File: src/rtl/rpsc_ann_pkg.sv
// Shared types for the RPSC annunciator: per-channel state and lamp-test sequencer state.
// No logic; pure type definitions.
// Imported by the channel sub-module and the top level.
package rpsc_ann_pkg;

  typedef enum logic [1:0] {
    ANN_NORMAL,
    ANN_ALARM,
    ANN_ACKED
  } ann_state_t;

  typedef enum logic [1:0] {
    LT_IDLE,
    LT_WALK,
    LT_ALL
  } lt_state_t;

endpackage

File: src/rtl/rpsc_ann_channel.sv
// One trip channel: 2-FF sync, run-length filter, alarm/ack/reset FSM, latch and lamp drive.
// Latency: trip_latch rises FILT_CYC+3 edges after a stable trip_raw rise.
// No backpressure; ack/rst are single-cycle pulses from the top level.
module rpsc_ann_channel
  import rpsc_ann_pkg::*;
#(
  parameter int FILT_CYC = 4
) (
  input  logic clk,
  input  logic reset_n,
  input  logic trip_raw,
  input  logic ack,
  input  logic rst,
  input  logic flash_phase,
  output logic trip_latch,
  output logic lamp,
  output logic enter_alarm,
  output logic alarm_next,
  output logic active
);

  localparam int CNT_W = $clog2(FILT_CYC + 1);

  logic             sync1;
  logic             sync2;
  logic [CNT_W-1:0] run_cnt;
  logic             trip_q;
  ann_state_t       state;
  ann_state_t       state_nxt;

  // Synchronize the raw trip and qualify it with a saturating run counter.
  always_ff @(posedge clk) begin
    if (!reset_n) begin
      sync1   <= 1'b0;
      sync2   <= 1'b0;
      run_cnt <= '0;
      trip_q  <= 1'b0;
    end else begin
      sync1 <= trip_raw;
      sync2 <= sync1;
      if (sync2) begin
        if (run_cnt < CNT_W'(FILT_CYC - 1)) begin
          run_cnt <= run_cnt + 1'b1;
        end
        // Counter value is the number of earlier consecutive highs; this edge makes one more.
        trip_q <= (run_cnt >= CNT_W'(FILT_CYC - 1));
      end else begin
        run_cnt <= '0;
        trip_q  <= 1'b0;
      end
    end
  end

  // Channel state register.
  always_ff @(posedge clk) begin
    if (!reset_n) begin
      state <= ANN_NORMAL;
    end else begin
      state <= state_nxt;
    end
  end

  // Next-state logic; ack has priority in ALARM, rst only clears a dropped trip in ACKED.
  always_comb begin
    state_nxt = state;
    case (state)
      ANN_NORMAL: if (trip_q)          state_nxt = ANN_ALARM;
      ANN_ALARM:  if (ack)             state_nxt = ANN_ACKED;
      ANN_ACKED:  if (rst && !trip_q)  state_nxt = ANN_NORMAL;
      default:                         state_nxt = ANN_NORMAL;
    endcase
  end

  // Latch and lamp are registered from the next state so they move on the same edge as state.
  always_ff @(posedge clk) begin
    if (!reset_n) begin
      trip_latch <= 1'b0;
      lamp       <= 1'b0;
    end else begin
      trip_latch <= (state_nxt != ANN_NORMAL);
      case (state_nxt)
        ANN_ALARM: lamp <= flash_phase;
        ANN_ACKED: lamp <= 1'b1;
        default:   lamp <= 1'b0;
      endcase
    end
  end

  assign enter_alarm = (state == ANN_NORMAL) && (state_nxt == ANN_ALARM);
  assign alarm_next  = (state_nxt == ANN_ALARM);
  assign active      = (state != ANN_NORMAL);

endmodule

File: src/rtl/rpsc_annunciator_ctrl.sv
// RPSC annunciator: N_CH trip channels, flash timebase, button pulses, horn, first-out, optional lamp test.
// Latency: latch/lamp/horn/first-out registered on the state edge; buttons act 3 edges after a press.
// No backpressure. Optional lamp test is built only when RPSC_LAMP_TEST_EN is defined.
module rpsc_annunciator_ctrl
  import rpsc_ann_pkg::*;
#(
  parameter int N_CH      = 8,
  parameter int FILT_CYC  = 4,
  parameter int FLASH_DIV = 25_000_000
`ifdef RPSC_LAMP_TEST_EN
  ,
  parameter int LT_STEP   = 50_000_000
`endif
) (
  input  logic                    clk,
  input  logic                    reset_n,
  input  logic [N_CH-1:0]         trip_in,
  input  logic                    ack_btn,
  input  logic                    rst_btn,
`ifdef RPSC_LAMP_TEST_EN
  input  logic                    lamp_test_btn,
`endif
  output logic [N_CH-1:0]         trip_latch_out,
  output logic [N_CH-1:0]         lamp_out,
  output logic                    horn_out,
  output logic                    first_vld,
  output logic [$clog2(N_CH)-1:0] first_idx
);

  localparam int IDX_W = $clog2(N_CH);
  localparam int FL_W  = $clog2(FLASH_DIV);
`ifdef RPSC_LAMP_TEST_EN
  localparam int NB    = 3;
`else
  localparam int NB    = 2;
`endif

  logic [NB-1:0]    btn_raw;
  logic [NB-1:0]    btn_s1;
  logic [NB-1:0]    btn_s2;
  logic [NB-1:0]    btn_s3;
  logic [NB-1:0]    btn_pulse;
  logic [FL_W-1:0]  flash_cnt;
  logic             flash_phase;
  logic [N_CH-1:0]  ch_lamp;
  logic [N_CH-1:0]  enter;
  logic [N_CH-1:0]  alarm_nxt;
  logic [N_CH-1:0]  active;
  logic [IDX_W-1:0] low_idx;
  logic             all_normal;

`ifdef RPSC_LAMP_TEST_EN
  assign btn_raw = {lamp_test_btn, rst_btn, ack_btn};
`else
  assign btn_raw = {rst_btn, ack_btn};
`endif

  // Synchronize operator buttons and keep one extra stage for rising-edge detection.
  always_ff @(posedge clk) begin
    if (!reset_n) begin
      btn_s1 <= '0;
      btn_s2 <= '0;
      btn_s3 <= '0;
    end else begin
      btn_s1 <= btn_raw;
      btn_s2 <= btn_s1;
      btn_s3 <= btn_s2;
    end
  end

  assign btn_pulse = btn_s2 & ~btn_s3;

  // Free-running flash timebase; phase flips every FLASH_DIV cycles.
  always_ff @(posedge clk) begin
    if (!reset_n) begin
      flash_cnt   <= '0;
      flash_phase <= 1'b0;
    end else if (flash_cnt == FL_W'(FLASH_DIV - 1)) begin
      flash_cnt   <= '0;
      flash_phase <= ~flash_phase;
    end else begin
      flash_cnt <= flash_cnt + 1'b1;
    end
  end

  for (genvar g = 0; g < N_CH; g++) begin : g_ch
    rpsc_ann_channel #(
      .FILT_CYC (FILT_CYC)
    ) u_ch (
      .clk         (clk),
      .reset_n     (reset_n),
      .trip_raw    (trip_in[g]),
      .ack         (btn_pulse[0]),
      .rst         (btn_pulse[1]),
      .flash_phase (flash_phase),
      .trip_latch  (trip_latch_out[g]),
      .lamp        (ch_lamp[g]),
      .enter_alarm (enter[g]),
      .alarm_next  (alarm_nxt[g]),
      .active      (active[g])
    );
  end

  // Horn follows the OR of channels that will be in ALARM after this edge.
  always_ff @(posedge clk) begin
    if (!reset_n) begin
      horn_out <= 1'b0;
    end else begin
      horn_out <= |alarm_nxt;
    end
  end

  // Lowest-numbered channel entering ALARM this cycle.
  always_comb begin
    low_idx = '0;
    for (int i = N_CH - 1; i >= 0; i--) begin
      if (enter[i]) low_idx = IDX_W'(i);
    end
  end

  assign all_normal = ~|active;

  // First-out: capture only from an all-quiet card; clears the cycle after all return to NORMAL.
  always_ff @(posedge clk) begin
    if (!reset_n) begin
      first_vld <= 1'b0;
      first_idx <= '0;
    end else if (all_normal && |enter) begin
      first_vld <= 1'b1;
      first_idx <= low_idx;
    end else if (all_normal) begin
      first_vld <= 1'b0;
      first_idx <= '0;
    end
  end

`ifdef RPSC_LAMP_TEST_EN
  localparam int LT_W = $clog2(LT_STEP);

  lt_state_t        lt_state;
  lt_state_t        lt_nxt;
  logic [LT_W-1:0]  lt_cnt;
  logic [LT_W-1:0]  lt_cnt_nxt;
  logic [IDX_W-1:0] lt_idx;
  logic [IDX_W-1:0] lt_idx_nxt;
  logic [N_CH-1:0]  lt_pat;
  logic [N_CH-1:0]  lt_pat_nxt;
  logic             step_done;

  assign step_done = (lt_cnt == LT_W'(LT_STEP - 1));

  // Lamp-test state, step counter and forced pattern registers.
  always_ff @(posedge clk) begin
    if (!reset_n) begin
      lt_state <= LT_IDLE;
      lt_cnt   <= '0;
      lt_idx   <= '0;
      lt_pat   <= '0;
    end else begin
      lt_state <= lt_nxt;
      lt_cnt   <= lt_cnt_nxt;
      lt_idx   <= lt_idx_nxt;
      lt_pat   <= lt_pat_nxt;
    end
  end

  // Walk one lamp at a time, then all lamps; any new alarm aborts. horn_out mirrors current ALARMs.
  always_comb begin
    lt_nxt     = lt_state;
    lt_cnt_nxt = step_done ? '0 : lt_cnt + 1'b1;
    lt_idx_nxt = lt_idx;
    case (lt_state)
      LT_IDLE: begin
        lt_cnt_nxt = '0;
        if (btn_pulse[2] && !horn_out) lt_nxt = LT_WALK;
      end
      LT_WALK: begin
        if (step_done) begin
          if (lt_idx == IDX_W'(N_CH - 1)) lt_nxt = LT_ALL;
          else                            lt_idx_nxt = lt_idx + 1'b1;
        end
      end
      LT_ALL:  if (step_done) lt_nxt = LT_IDLE;
      default: lt_nxt = LT_IDLE;
    endcase
    if (|enter) lt_nxt = LT_IDLE;
    if (lt_nxt == LT_IDLE) begin
      lt_cnt_nxt = '0;
      lt_idx_nxt = '0;
    end
    case (lt_nxt)
      LT_WALK: lt_pat_nxt = N_CH'(1) << lt_idx_nxt;
      LT_ALL:  lt_pat_nxt = '1;
      default: lt_pat_nxt = '0;
    endcase
  end

  assign lamp_out = (lt_state != LT_IDLE) ? lt_pat : ch_lamp;
`else
  assign lamp_out = ch_lamp;
`endif

endmodule

File: config.mk
export PLATFORM = ihp-sg13g2
export DESIGN_NAME = rpsc_annunciator_ctrl
export DESIGN_NICKNAME = d
export VERILOG_FILES = /design/src/rtl/rpsc_ann_pkg.sv /design/src/rtl/rpsc_ann_channel.sv /design/src/rtl/rpsc_annunciator_ctrl.sv
export SDC_FILE = /design/constraint.sdc
export NUM_CORES = 1
export LEC_CHECK = 0
export BUFFER_PORTS_ARGS = -buffer_cell sg13g2_buf_2
export CORE_MARGIN = 24
export CORE_UTILIZATION = 35
export DETAILED_ROUTE_END_ITERATION = 7
export PLACE_DENSITY_LB_ADDON = 0.08
export SYNTH_ARGS = -nofsm -noshare
export SYNTH_HDL_FRONTEND = slang
export SYNTH_SLANG_ARGS = --single-unit
File: constraint.sdc
create_clock -name clk -period 1.1 [get_ports clk]
set_input_delay 0.11 -clock clk [delete_from_list [all_inputs] [get_ports clk]]
set_output_delay 0.11 -clock clk [all_outputs]
set_load 0.1 [all_outputs]
==> results.txt, run 1 <==
The flow ran to the end, but the final reports show violations. The checks that failed: fanout limit, setup timing. With fillers left out, the area of the finished cells amounts to 0.01275 mm².

CTS built an H-tree with a depth of 5. The floorplan step set the die height to around 210 µm. The number of max-fanout violations in the final report came out at 1. The number of placed instances, taps included is between 600 and 700. The number of iterations in the first detailed-routing pass came out at 4.

Detailed routing placed a total of around 6100 µm of wire on Metal3. The mux cell area share after synthesis came out at 0. The initial antenna violation count came out at 0.

The kind of start point of the critical path is a flip-flop. The routed length on Metal2 is roughly 8500 µm. The final sum of negative setup slack is -740.8 ps. The cell count after synthesis came out at between 400 and 500. The total DRC errors in the routed layout came out at 0. The worst path arrival time came out at ~1400 ps. Of the total synthesized cell area, the portion taken by XOR and XNOR cells is 0.03972. The highest clock rate came out at roughly 0.88 GHz. The total clock sinks is 117. The total of flip-flops plus latches after synthesis came out at between 100 and 150. The initial core utilization came out at 0.3568. The analysis attributes to net switching a power of between 1.5 and 2 mW. The Metal4 wire length is approximately 180 µm. The total congestion overflow after global routing came out at 0. The placeable core region came out at between 0.02 and 0.03 mm².

The signal on the critical path passes through nand4_1 > buf_2 > buf_1 > nor4_2 > nand4_1 > nand2_2 > buf_8 > buf_16 > nor2_1. The floorplan step set the die width to 209.6 µm. The part of the power in the clock network is 0.499.

The most numerous cell type found on the critical path is sg13g2_nand4_1. The flow inserted 0 tap cells. In this run the worst hold path is classified as primary input to flip-flop. The final setup slack of the worst path came out at -37.32 ps. The synthesized area per cell came out at ~19 µm². The buffer cell driving the clock tree root is sg13g2_buf_8. The count of buffering cells on the critical path with inverters included came out at 4. The total count of max-transition violations in the final report came out at 0.

Grouping stages by cell kind, the critical path spends the most delay in simple AND/OR/NAND/NOR gates. The filler cell count in the final layout is ~1,400. The final weighted congestion in routability-driven placement is 0.4837. The area fraction in and, or, nand and nor cells after synthesis is 0.2197.

No sink is reached through more buffers than the 3 on the longest clock path. The most used flip-flop cell after synthesis is sg13g2_dfrbpq_1. The standard-cell row count is between 40 and 50. The worst path in the final design needs a cycle of about 1100 ps, including I/O delays and setup. The worst pin sits at a relative slew slack of 0.9074. The first global-routing pass estimated around 24,000 µm of wire.

The number of vias per cell came out at 4.963. The routed layout has between 3,000 and 4,000 vias. The critical path is of the flip-flop to flip-flop type.

For this run, the number of Yosys warnings is 1. The number of buffers added by the clock tree synthesis step is 49. Ranked by instance count, the synthesized netlist is headed by sg13g2_dfrbpq_1 (117), sg13g2_nor2_1 (66), sg13g2_a21oi_1 (37).

The remaining antenna violation count after routing came out at 0. The share of total power consumed by net switching is 0.1510. The post-route non-filler standard cell count came out at 756. The number of hold violations in the final report is 0. The combinational power share is 0.018. The number of top-level pins is 33. The overall track demand over capacity in global routing came out at 0.04666. The leakage power is between 800 and 900 nW. By area the synthesized netlist is led by sg13g2_dfrbpq_1 (63%), sg13g2_nor2_1 (5.2%), sg13g2_a21oi_1 (3.7%), sg13g2_xnor2_1 (2.9%), sg13g2_and2_1 (2.3%). The HPWL after detailed placement came out at about 11,000 µm.

The average wire length per cell after detail routing is between 15 and 20 µm. For this design the ratio of total power to cell area is about 950 mW/mm². The count of distinct cell types in the synthesized netlist is 31. The slowest library cell on the worst path is sg13g2_dfrbpq_1. The share of Yosys cell area claimed by the top area cell type is 0.6274. The worst clock skew came out at about 6.3 ps. The sort of element at the end of the critical path is a flip-flop. The area taken by multi-input logic gates came out at 0.003199 mm².

The clock slew at the register clock pins of the worst setup and hold paths is around 20 ps. Once placement finished, the instance area stood at about 0.011 mm². The portion of total power attributed to sequential cells is 0.483.

After synthesis, the largest family of logic cells by area is simple AND/OR/NAND/NOR gates. In this design, the stage delay of the slowest critical-path cell is roughly 180 ps. Total power for the finished layout comes to approximately 12 mW. The cell with the most instances after synthesis is sg13g2_dfrbpq_1. The peak supply drop is 19.07 mV. The flip-flop and latch area is roughly 0.0057 mm². The maximum number of pins on one net before global-route repair is 17. Internal power comes to between 10 and 15 mW.

The number of failing setup endpoints in the final timing report came out at 25. Clock latency on the worst-skew pair, taken at its later pin, is roughly 370 ps. The critical path required time is 1350 ps.

Setup repair after global routing could not meet its margin everywhere. The biggest area contributor in the post-synthesis netlist is sg13g2_dfrbpq_1. The net count of the finished layout is ~760. From synthesis to final layout, the design area changed by 39.58%. Dividing the final minimum period by the clock period gives 1.034. Summing every instance area after synthesis gives between 0.009 and 0.01 mm².

The share of the core filled with cells is 0.4980. The fraction of final layout cells with drive strength greater than 1 is 0.1892. The area of the die is between 0.04 and 0.05 mm². TritonCTS built the clock tree. The initial detailed-routing violation count is between 100 and 150. The compound-gate portion of the synthesized area is 0.07466. The number of global-route vias before repair is between 3,000 and 4,000.

The number of buffer cells added on primary ports came out at 32. The portion of the post-synthesis area used by sequential elements is 0.6274. The number of diodes added for antenna fixing came out at 0. At the pin with the least slew margin, the transition time is roughly 230 ps.

The largest fanout on the critical path is 7. The number of maximum-capacitance violations is 0. The sum of routed wire length over all layers came out at about 15,000 µm.
==> tightest hold or removal path, stage by stage <==
cell and delay (ps):
sg13g2_buf_2 70, sg13g2_buf_2 120, sg13g2_and3_1 100
==> per-stage QoR <==
step / setup WS (ps) / hold slack (ps)
final: -37.32 / 75.63
after detailed placement: -72.89 / 251.1
after global placement: -62.80 / 251.7
after global routing: -152.5 / 74.66
after CTS: -38.55 / 75.27
after floorplan: 16.27 / 201.3
==> flip-flops by register name, summed over array words and instances (netlist names) <==
name and count:
btn_s2 2, g_ch.u_ch.run_cnt 24, btn_s3 2, first_idx 3
first_vld 1, flash_phase 1, horn_out 1, g_ch.u_ch.trip_q 8
btn_s1 2, flash_cnt 25, g_ch.u_ch.state 16, g_ch.u_ch.lamp 8
g_ch.u_ch.sync1 8, g_ch.u_ch.sync2 8, g_ch.u_ch.trip_latch 8
==> final cells by class <==
class	instances	area share
multi-input cells	318	0.2509
clock inverters	11	0.004696
flip-flops and latches	117	0.4498
repair buffers	127	0.1024
tie cells	117	0.06659
inverters	17	0.007684
clock buffers	49	0.1180
==> worst paths after layout <==
check | start | endpoint | slack, ps | cells after the start
setup / recovery | flash_cnt[3]$_SDFF_PP0_ | flash_cnt[19]$_SDFF_PP0_ | -40 | 9
hold / removal | reset_n | g_ch[1].u_ch.run_cnt[2]$_SDFFE_PN0N_ | 80 | 3
setup reg to reg | flash_cnt[3]$_SDFF_PP0_ | flash_cnt[19]$_SDFF_PP0_ | -40 | 9
hold reg to reg | g_ch[2].u_ch.sync1$_SDFF_PN0_ | g_ch[2].u_ch.sync2$_SDFF_PN0_ | 260 | 1
==> cells by family (layout without fill, tap and decap cells) <==
kind of cell / Yosys count / count (layout)
other cells: 1 / 117
compound gates: 70 / 70
flops: 117 / 117
xor+xnor: 25 / 25
buf+inv: 46 / 204
simple gates: 223 / 223
==> power by group through the flow <==
| stage | Clock (mW) | Sequential (mW) | Combinational, mW |
|---|---|---|---|
| 3_3_place_gp | 0 | 5.88 | 0.158 |
| 2_1_floorplan | 0 | 5.88 | 0.106 |
| 5_1_grt | 6.36 | 5.84 | 0.249 |
| 4_1_cts | 6.12 | 5.84 | 0.189 |
| 3_5_place_dp | 0 | 5.88 | 0.160 |
| 6_report | 6.03 | 5.84 | 0.222 |
==> metal layers <==
metal | GRT usage | up-vias | share of wire
Metal1 | - | 2138 | -
Metal2 | 0.1186 | 1586 | 0.57
Metal3 | 0.07294 | 28 | 0.41
Metal4 | 0 | 0 | 0.012
Metal5 | 0 | - | 0
==> repair_timing <==
item,4_1_cts,5_1_grt
setup endpoints to repair,28,30
hold endpoints to repair,10,0
gates resized for setup,21,28
hold buffers,10,0
setup buffers,6,5
pin swaps,17,17
==> placed cells by master, fill, tap and decap left out, types with 7 or more instances in the layout <==
cell / instances
sg13g2_dlygate4sd3_1: 10
sg13g2_or2_1: 8
sg13g2_nand4_1: 10
sg13g2_nor4_1: 7
sg13g2_nor2_1: 43
sg13g2_a21oi_1: 36
sg13g2_inv_1: 27
sg13g2_nand3b_1: 8
sg13g2_buf_8: 40
sg13g2_o21ai_1: 18
sg13g2_nand3_1: 9
sg13g2_tiehi: 117
sg13g2_xnor2_1: 18
sg13g2_nand2b_1: 22
sg13g2_and3_1: 9
sg13g2_nor3_1: 12
sg13g2_a21o_1: 9
sg13g2_nor2_2: 23
sg13g2_nor2b_1: 17
sg13g2_xor2_1: 7
sg13g2_buf_2: 45
sg13g2_nand2_1: 20
sg13g2_dfrbpq_1: 115
sg13g2_buf_1: 60
sg13g2_buf_16: 18
sg13g2_and2_1: 23
No activity file was read; power rests on OpenSTA's default activity.
==> run 2, diff against run 1 <==
--- a/config.mk
+++ b/config.mk
@@ -5,11 +5,12 @@
 export SDC_FILE = /design/constraint.sdc
 export NUM_CORES = 1
 export LEC_CHECK = 0
-export BUFFER_PORTS_ARGS = -buffer_cell sg13g2_buf_2
+export CORE_ASPECT_RATIO = 1.2
 export CORE_MARGIN = 24
 export CORE_UTILIZATION = 35
 export DETAILED_ROUTE_END_ITERATION = 7
-export PLACE_DENSITY_LB_ADDON = 0.08
+export DONT_BUFFER_PORTS = 1
+export PLACE_DENSITY = 0.54
 export SYNTH_ARGS = -nofsm -noshare
 export SYNTH_HDL_FRONTEND = slang
 export SYNTH_SLANG_ARGS = --single-unit
==> results.txt, run 2 (same netlist as run 1, synthesis figures left out) <==
The critical path required time came out at 1350 ps (about the same). The share of total power consumed by net switching is 0.1471 (was 0.1510). The buffer cell driving the clock tree root is sg13g2_buf_8 (unchanged).

The final period utilization came out at 1.078 (was 1.034). The worst path arrival time came out at 1430 ps (was 1390 ps). The leakage power was 882.5 nW (was 889.9 nW).

The depth of the worst hold-timing path is 2 (was 3). The area of the die came out at 0.04398 mm² (was 0.04392 mm²). The HPWL after detailed placement is 10,190 µm (was 10,630 µm). The number of vias per cell is 5.029 (was 4.963). The number of failing setup endpoints in the final timing report is 25 (unchanged). Registers with the most flip-flops: flash_cnt (25), g_ch.u_ch.run_cnt (24), g_ch.u_ch.state (16) (unchanged). The sum of routed wire length over all layers is 14,980 µm (was 14,780 µm). The number of tapcells came to 0 (unchanged).

The highest clock rate came out at 0.8432 GHz (was 0.8793 GHz). The critical setup path kind is flip-flop to flip-flop (unchanged). The placeable core region was 0.02562 mm² (was 0.02560 mm²). The cell-internal power was 10.27 mW (was 10.26 mW).

The total congestion overflow after global routing came out at 0 (unchanged). The CTS tree is built (unchanged). The number of maximum-capacitance violations came out at 0 (unchanged).

Setup repair after global routing missed its margin: true (unchanged). The sort of element at the end of the critical path is a flip-flop (unchanged). The total clock sinks is 117 (unchanged). The worst clock skew is 10.46 ps (was 6.289 ps). The initial core utilization came out at 0.3565 (was 0.3568). The initial detailed-routing violation count is 119 (was 117).

The total DRC errors in the routed layout came out at 0 (unchanged). The filler cell count in the final layout came to 1,474 (was 1,447). The worst slack at placement was -88.94 ps (was -72.89 ps). The number of buffers added by the clock tree synthesis step came out at 49 (unchanged).

The power per unit of standard cell area is 938.0 mW/mm² (was 947.6 mW/mm²). The portion of total power attributed to sequential cells came to 0.485 (was 0.483). The clock slew at the register clock pins of the worst setup and hold paths is 20 ps (about the same). The die outline width came out at 195.5 µm (was 209.6 µm).

The overall track demand over capacity in global routing came out at 0.04819 (was 0.04666). The area added between synthesis and finish came out at 40.50% (was 39.58%). The final-layout worst hold slack came to 220.0 ps (was 75.63 ps). The number of top-level pins came out at 33 (unchanged). The number of hold violations in the final report came to 0 (unchanged). The actual transition at the worst max-transition pin is 434.4 ps (was 232.2 ps). The worst relative slew slack came out at 0.8268 (was 0.9074).

The kind of start point of the critical path is a flip-flop (unchanged). The y dimension of the die came to 225.0 µm (was 209.6 µm). Highest-count cells in the layout ignoring fill and taps: sg13g2_dfrbpq_1 (117), sg13g2_tiehi (117), sg13g2_dlygate4sd3_1 (50) (was sg13g2_tiehi (117), sg13g2_dfrbpq_1 (115), sg13g2_buf_1 (60)).

The worst hold path class was primary input to flip-flop (unchanged). The combinational power share came to 0.018 (about the same). The number of levels in the clock H-tree is 5 (unchanged). Violations in the final reports: fanout limit, setup timing (unchanged). The number of global-route vias before repair was 3,979 (was 3,920). The clock tree buffer depth is 3 (unchanged).

The net switching power figure came out at 1.771 mW (was 1.825 mW). The peak supply drop was 6.805 mV (was 19.07 mV). The part of the power in the clock network came out at 0.497 (was 0.499). The standard-cell row count was 46 (was 42). The final setup slack of the worst path is -86.00 ps (was -37.32 ps). The clock insertion delay at the later pin of the skew report came to 370 ps (about the same). The final weighted congestion in routability-driven placement is 0.4857 (was 0.4837).

The maximum number of pins on one net before global-route repair is 41 (was 17). The global-route wire length before repair came out at 24,620 µm (was 24,060 µm). The largest fanout on the critical path was 5 (was 7).

The number of flip-flops in the largest register came out at 25 (unchanged). The number of nets in the final layout came out at 751 (was 759). The initial antenna violation count came to 0 (unchanged).

The remaining antenna violation count after routing came to 0 (unchanged). The number of buffer cells added on primary ports is 0 (was 32). The average wire length per cell after detail routing is 20.02 µm (was 19.55 µm). The depth of the worst register-to-register path came out at 7 (was 9). The register with the most flip-flops is flash_cnt (unchanged). The number of iterations in the first detailed-routing pass came out at 4 (unchanged). The number of diodes added for antenna fixing came out at 0 (unchanged). The number of max-fanout violations in the final report came out at 1 (unchanged).

The fraction of final layout cells with drive strength greater than 1 is 0.1270 (was 0.1892). The minimum clock period after layout is 1186 ps (was 1137 ps). The total count of max-transition violations in the final report came to 0 (unchanged). Result of the run: complete, but fails checks (unchanged). The via count of the routed design is 3,762 (was 3,752).
[run 2: metrics by stage]
| step | TNS (ps) | utilization | total power [mW] | cells | area, µm² |
|---|---|---|---|---|---|
| finish | -775.2 | 0.5009 | 12.04 | 748 | 12840 |
| global route | -2955 | 0.5009 | 12.39 | 748 | 12840 |
| CTS | -932.0 | 0.4989 | 12.15 | 746 | 12780 |
| detailed placement | -1593 | 0.3997 | 5.999 | 634 | 10240 |
| global placement | -962.4 | 0.3997 | 5.996 | 634 | 10240 |
| floorplan | 0 | - | 5.985 | 598 | 9977 |
[run 2: path summary, 6_finish.rpt]
check                                                 endpoint  slack (ps)                            startpoint
worst min register to register  g_ch[4].u_ch.trip_q$_SDFF_PN0_         300  g_ch[4].u_ch.run_cnt[2]$_SDFFE_PN0N_
worst min-delay path             g_ch[2].u_ch.sync2$_SDFF_PN0_         220                               reset_n
worst max register to register        flash_cnt[18]$_SDFF_PP0_         -90               flash_cnt[3]$_SDFF_PP0_
worst max-delay path                  flash_cnt[18]$_SDFF_PP0_         -90               flash_cnt[3]$_SDFF_PP0_
[run 2: worst max-delay path: stages, from the launching register on]
cell and delay (ps):
sg13g2_dfrbpq_1 180, sg13g2_nand4_1 180, sg13g2_buf_1 110, sg13g2_or3_1 180, sg13g2_buf_2 130, sg13g2_nor3_1 120, sg13g2_xnor2_1 130, sg13g2_nor2_2 40
[run 2: what timing repair did]
item	4_1_cts	5_1_grt
gates resized for setup	26	3
setup buffers	3	2
setup endpoints to repair	26	29
pin swaps	20	3
hold endpoints to repair	56	0
hold buffers	50	0
[run 2: power by group through the flow]
stage	combinational [mW]	clock, mW	sequential (mW)
4_1_cts	0.208	6.10	5.84
2_1_floorplan	0.106	0	5.88
5_1_grt	0.244	6.31	5.84
3_5_place_dp	0.119	0	5.88
6_report	0.219	5.98	5.84
3_3_place_gp	0.118	0	5.88
[run 2: final cells by class]
cell class / count / area [µm²] / area share
tie: 117 / 849.1 / 0.06616
clock inverter: 11 / 59.88 / 0.004665
multi-input combinational: 318 / 3161 / 0.2463
clock buffer: 49 / 1504 / 0.1172
timing repair buffer: 119 / 1437 / 0.1120
sequential: 117 / 5732 / 0.4466
inverter: 17 / 92.53 / 0.007209
[run 2: routing by layer]
| metal | wire length (µm) | part of all wire | vias to the layer above | track usage |
|---|---|---|---|---|
| Metal5 | 0 | 0 | - | 0 |
| Metal4 | 188 | 0.013 | 0 | 0 |
| Metal3 | 5791 | 0.39 | 48 | 0.06783 |
| Metal2 | 8998 | 0.60 | 1606 | 0.1322 |
| Metal1 | - | - | 2108 | - |
==> run 3, diff against run 2 <==
--- a/config.mk
+++ b/config.mk
@@ -5,12 +5,14 @@
 export SDC_FILE = /design/constraint.sdc
 export NUM_CORES = 1
 export LEC_CHECK = 0
+export CAP_MARGIN = 20
 export CORE_ASPECT_RATIO = 1.2
 export CORE_MARGIN = 24
 export CORE_UTILIZATION = 35
 export DETAILED_ROUTE_END_ITERATION = 7
 export DONT_BUFFER_PORTS = 1
 export PLACE_DENSITY = 0.54
+export SETUP_SLACK_MARGIN = 0.2
 export SYNTH_ARGS = -nofsm -noshare
 export SYNTH_HDL_FRONTEND = slang
 export SYNTH_SLANG_ARGS = --single-unit
==> results.txt, run 3 (same netlist as run 1, synthesis figures left out) <==
The critical path required time is 1350 ps (about the same). The die outline width came to 195.5 µm (unchanged). The filler cell count in the final layout is 1,395 (was 1,474). The minimum clock period after layout is 1134 ps (was 1186 ps).

The most used routing layer in global routing is Metal2 (unchanged). The initial core utilization came to 0.3565 (unchanged). The leakage power is 875.7 nW (was 882.5 nW). The total DRC errors in the routed layout was 0 (unchanged). Highest-count cells in the layout ignoring fill and taps: sg13g2_tiehi (117), sg13g2_dfrbpq_1 (84), sg13g2_dlygate4sd3_1 (48) (was sg13g2_dfrbpq_1 (117), sg13g2_tiehi (117), sg13g2_dlygate4sd3_1 (50)). The final weighted congestion in routability-driven placement is 0.4928 (was 0.4857). The worst hold path class was primary input to flip-flop (unchanged). The number of buffer cells added on primary ports came out at 0 (unchanged). The area added between synthesis and finish is 44.97% (was 40.50%). The worst clock skew came out at 5.344 ps (was 10.46 ps). Violations in the final reports: fanout limit, setup timing (unchanged).

The via count of the routed design came out at 3,755 (was 3,762). The Metal4 demand-to-capacity share in global routing is 0.0004993 (was 0). The remaining antenna violation count after routing is 0 (unchanged).

The register with the most flip-flops was flash_cnt (unchanged). The overall track demand over capacity in global routing is 0.04907 (was 0.04819). The Metal3 usage is 0.07178 (was 0.06783). Cell breakdown of the critical path: nand4_1 > buf_1 > or3_1 > buf_1 > nor4_2 > xnor2_1 > nor2_2 (was nand4_1 > buf_1 > or3_1 > buf_2 > nor3_1 > xnor2_1 > nor2_2). The slowest library cell on the worst path was sg13g2_or3_1 (was sg13g2_dfrbpq_1). The area of the die was 0.04398 mm² (unchanged).

The number of iterations in the first detailed-routing pass was 4 (unchanged). The number of failing setup endpoints in the final timing report is 25 (unchanged). The global-route Metal2 utilization is 0.1306 (was 0.1322). The total count of max-transition violations in the final report is 0 (unchanged). The final period utilization is 1.031 (was 1.078).

Registers with the most flip-flops: flash_cnt (25), g_ch.u_ch.run_cnt (24), g_ch.u_ch.state (16) (unchanged). The kind of start point of the critical path is a flip-flop (unchanged). The highest clock rate came out at 0.8815 GHz (was 0.8432 GHz).

The worst relative slew slack came out at 0.9089 (was 0.8268). The number of top-level pins is 33 (unchanged). The final design area excluding fillers is 0.01324 mm² (was 0.01284 mm²). The total congestion overflow after global routing came to 0 (unchanged). The y dimension of the die came out at 225.0 µm (unchanged). The share of the core filled with cells came to 0.5169 (was 0.5009).

The depth of the worst register-to-register path came to 7 (unchanged). The kind of cell with the highest combined delay on the critical path is simple AND/OR/NAND/NOR gates (unchanged). The launch point of the worst hold path was reset_n (unchanged). The buffer cell driving the clock tree root is sg13g2_buf_8 (unchanged). The worst slack at placement was -34.44 ps (was -88.94 ps). The capture instance of the worst register-to-register path is flash_cnt[22]$_SDFF_PP0_ (was flash_cnt[18]$_SDFF_PP0_). The sort of element at the end of the critical path is a flip-flop (unchanged). The library cell used most frequently in the layout, excluding fill and tap cells, is sg13g2_tiehi. The number of global-route vias before repair is 3,952 (was 3,979). The initial antenna violation count is 0 (unchanged). The flip-flop and latch area came out at 0.005792 mm² (was 0.005732 mm²).

The dominant cell type by count on the critical path is sg13g2_buf_1. The largest fanout on the critical path came out at 4 (was 5). The actual transition at the worst max-transition pin came out at 228.4 ps (was 434.4 ps). The sum of routed wire length over all layers is 15,450 µm (was 14,980 µm). The worst path arrival time is 1380 ps (was 1430 ps). The placed cell area came out at 0.01022 mm² (was 0.01024 mm²). The startpoint of the worst-slack reg-to-reg timing path is flash_cnt[1]$_SDFF_PP0_ (was flash_cnt[3]$_SDFF_PP0_). The number of tapcells is 0 (unchanged).

Setup repair after global routing missed its margin: true (unchanged). The global-route wire length before repair came out at 25,010 µm (was 24,620 µm). The internal reg-to-reg setup slack came to -30 ps (was -90 ps). The placeable core region is 0.02562 mm² (unchanged). The clock tree buffer depth is 3 (unchanged). The total clock sinks came out at 117 (unchanged). The peak supply drop came out at 9.448 mV (was 6.805 mV). The clock slew at the register clock pins of the worst setup and hold paths came out at 20 ps (about the same).

The power per unit of standard cell area came out at 913.2 mW/mm² (was 938.0 mW/mm²). The capture endpoint of the worst hold path is first_idx[1]$_SDFFE_PN0P_ (was g_ch[2].u_ch.sync2$_SDFF_PN0_). The number of levels in the clock H-tree came out at 5 (unchanged). The CTS tree is built (unchanged). The number of buffers added by the clock tree synthesis step was 49 (unchanged).

The clock insertion delay at the later pin of the skew report is 370 ps (about the same). The initial detailed-routing violation count is 133 (was 119). The number of hold violations in the final report is 0 (unchanged). The HPWL after detailed placement came out at 10,340 µm (was 10,190 µm). The average wire length per cell after detail routing came out at 20.83 µm (was 20.02 µm). The number of nets in the final layout came out at 743 (was 751). The area taken by multi-input logic gates is 0.003407 mm² (was 0.003161 mm²). The depth of the worst hold-timing path came to 2 (unchanged).

The number of vias per cell is 5.061 (was 5.029). The count of buffering cells on the critical path with inverters included is 2 (unchanged). The number of maximum-capacitance violations came to 0 (unchanged).

The number of max-fanout violations in the final report came out at 1 (unchanged). The number of flip-flops in the largest register is 25 (unchanged). The stage delay of the slowest cell on the critical path is 200 ps (was 180 ps). The number of diodes added for antenna fixing came out at 0 (unchanged). The post-route non-filler standard cell count came out at 742 (was 748). Result of the run: complete, but fails checks (unchanged). The maximum number of pins on one net before global-route repair is 41 (unchanged).

The standard-cell row count came out at 46 (unchanged). The fraction of final layout cells with drive strength greater than 1 is 0.2453 (was 0.1270). The final setup slack of the worst path is -34.39 ps (was -86.00 ps). The number of placed instances, taps included is 620 (was 634).

The critical setup path kind was flip-flop to flip-flop (unchanged).
[run 3: cell count changes in the layout (fill, tap and decap cells not counted), moves of 5 or more]
| cell | previous run | this run |
|---|---|---|
| sg13g2_nor3_2 | 2 | 13 |
| sg13g2_nor4_1 | 8 | 3 |
| sg13g2_nor2_2 | 17 | 28 |
| sg13g2_nor4_2 | 5 | 10 |
| sg13g2_buf_8 | 38 | 47 |
| sg13g2_nor2_1 | 49 | 38 |
| sg13g2_dfrbpq_2 | 0 | 33 |
| sg13g2_a21oi_1 | 37 | 25 |
| sg13g2_buf_1 | 49 | 33 |
| sg13g2_nor3_1 | 12 | 1 |
| sg13g2_a21oi_2 | 0 | 12 |
| sg13g2_dfrbpq_1 | 117 | 84 |
[run 3: power breakdown]
group,internal (mW),switching [mW]
sequential,5.83,0.0133
clock,4.35,1.67
combinational,0.116,0.111
total,10.3,1.79
[run 3: area by class of cell]
type | count | area share
Clock inverter | 11 | 0.004521
Inverter | 17 | 0.007398
Multi-Input combinational cell | 318 | 0.2573
Clock buffer | 51 | 0.1147
Timing Repair Buffer | 111 | 0.1147
Sequential cell | 117 | 0.4373
Tie cell | 117 | 0.06412
[run 3: worst max path at each step]
stage                                       start                        to  slack (ps)  cells past startpoint
after floorplan           flash_cnt[0]$_SDFF_PP0_  flash_cnt[23]$_SDFF_PP0_          40                      7
after global placement    flash_cnt[3]$_SDFF_PP0_  flash_cnt[20]$_SDFF_PP0_         -20                      7
after detailed placement  flash_cnt[3]$_SDFF_PP0_  flash_cnt[20]$_SDFF_PP0_         -30                      7
after CTS                 flash_cnt[3]$_SDFF_PP0_  flash_cnt[20]$_SDFF_PP0_         -20                      7
after global routing      flash_cnt[1]$_SDFF_PP0_  flash_cnt[15]$_SDFF_PP0_        -150                      7
final                     flash_cnt[1]$_SDFF_PP0_  flash_cnt[22]$_SDFF_PP0_         -30                      7
[run 3: repair_timing]
action	4_1_cts	5_1_grt
pin swaps	15	37
gates resized for setup	59	66
hold buffers	49	1
setup buffers	5	7
gates cloned	0	0
endpoints found under the setup margin	64	56
endpoints found under the hold margin	64	6
[run 3: metrics by stage]
| step | TNS (ps) | hold WS [ps] | power (mW) |
|---|---|---|---|
| 6_report | -470.5 | 14.77 | 12.09 |
| 5_1_grt | -3516 | 39.87 | 12.43 |
| 4_1_cts | -305.4 | 54.07 | 12.14 |
| 3_5_place_dp | -435.1 | 203.8 | 6.007 |
| 3_3_place_gp | -181.6 | 203.4 | 6.004 |
| 2_1_floorplan | 0 | 201.3 | 5.988 |
[run 3: worst register-to-register path: cells and delay by family (launching register included)]
family	cells	stage delay, ps
buffers and inverters	2	210
XOR/XNOR	1	130
AND/OR/NAND/NOR	4	510
flip-flops	1	180
[run 3: routing by layer]
layer   vias up  wire, µm
Metal5        -         0
Metal4        0       182
Metal3       29      6121
Metal2     1638      9149
Metal1     2088         -
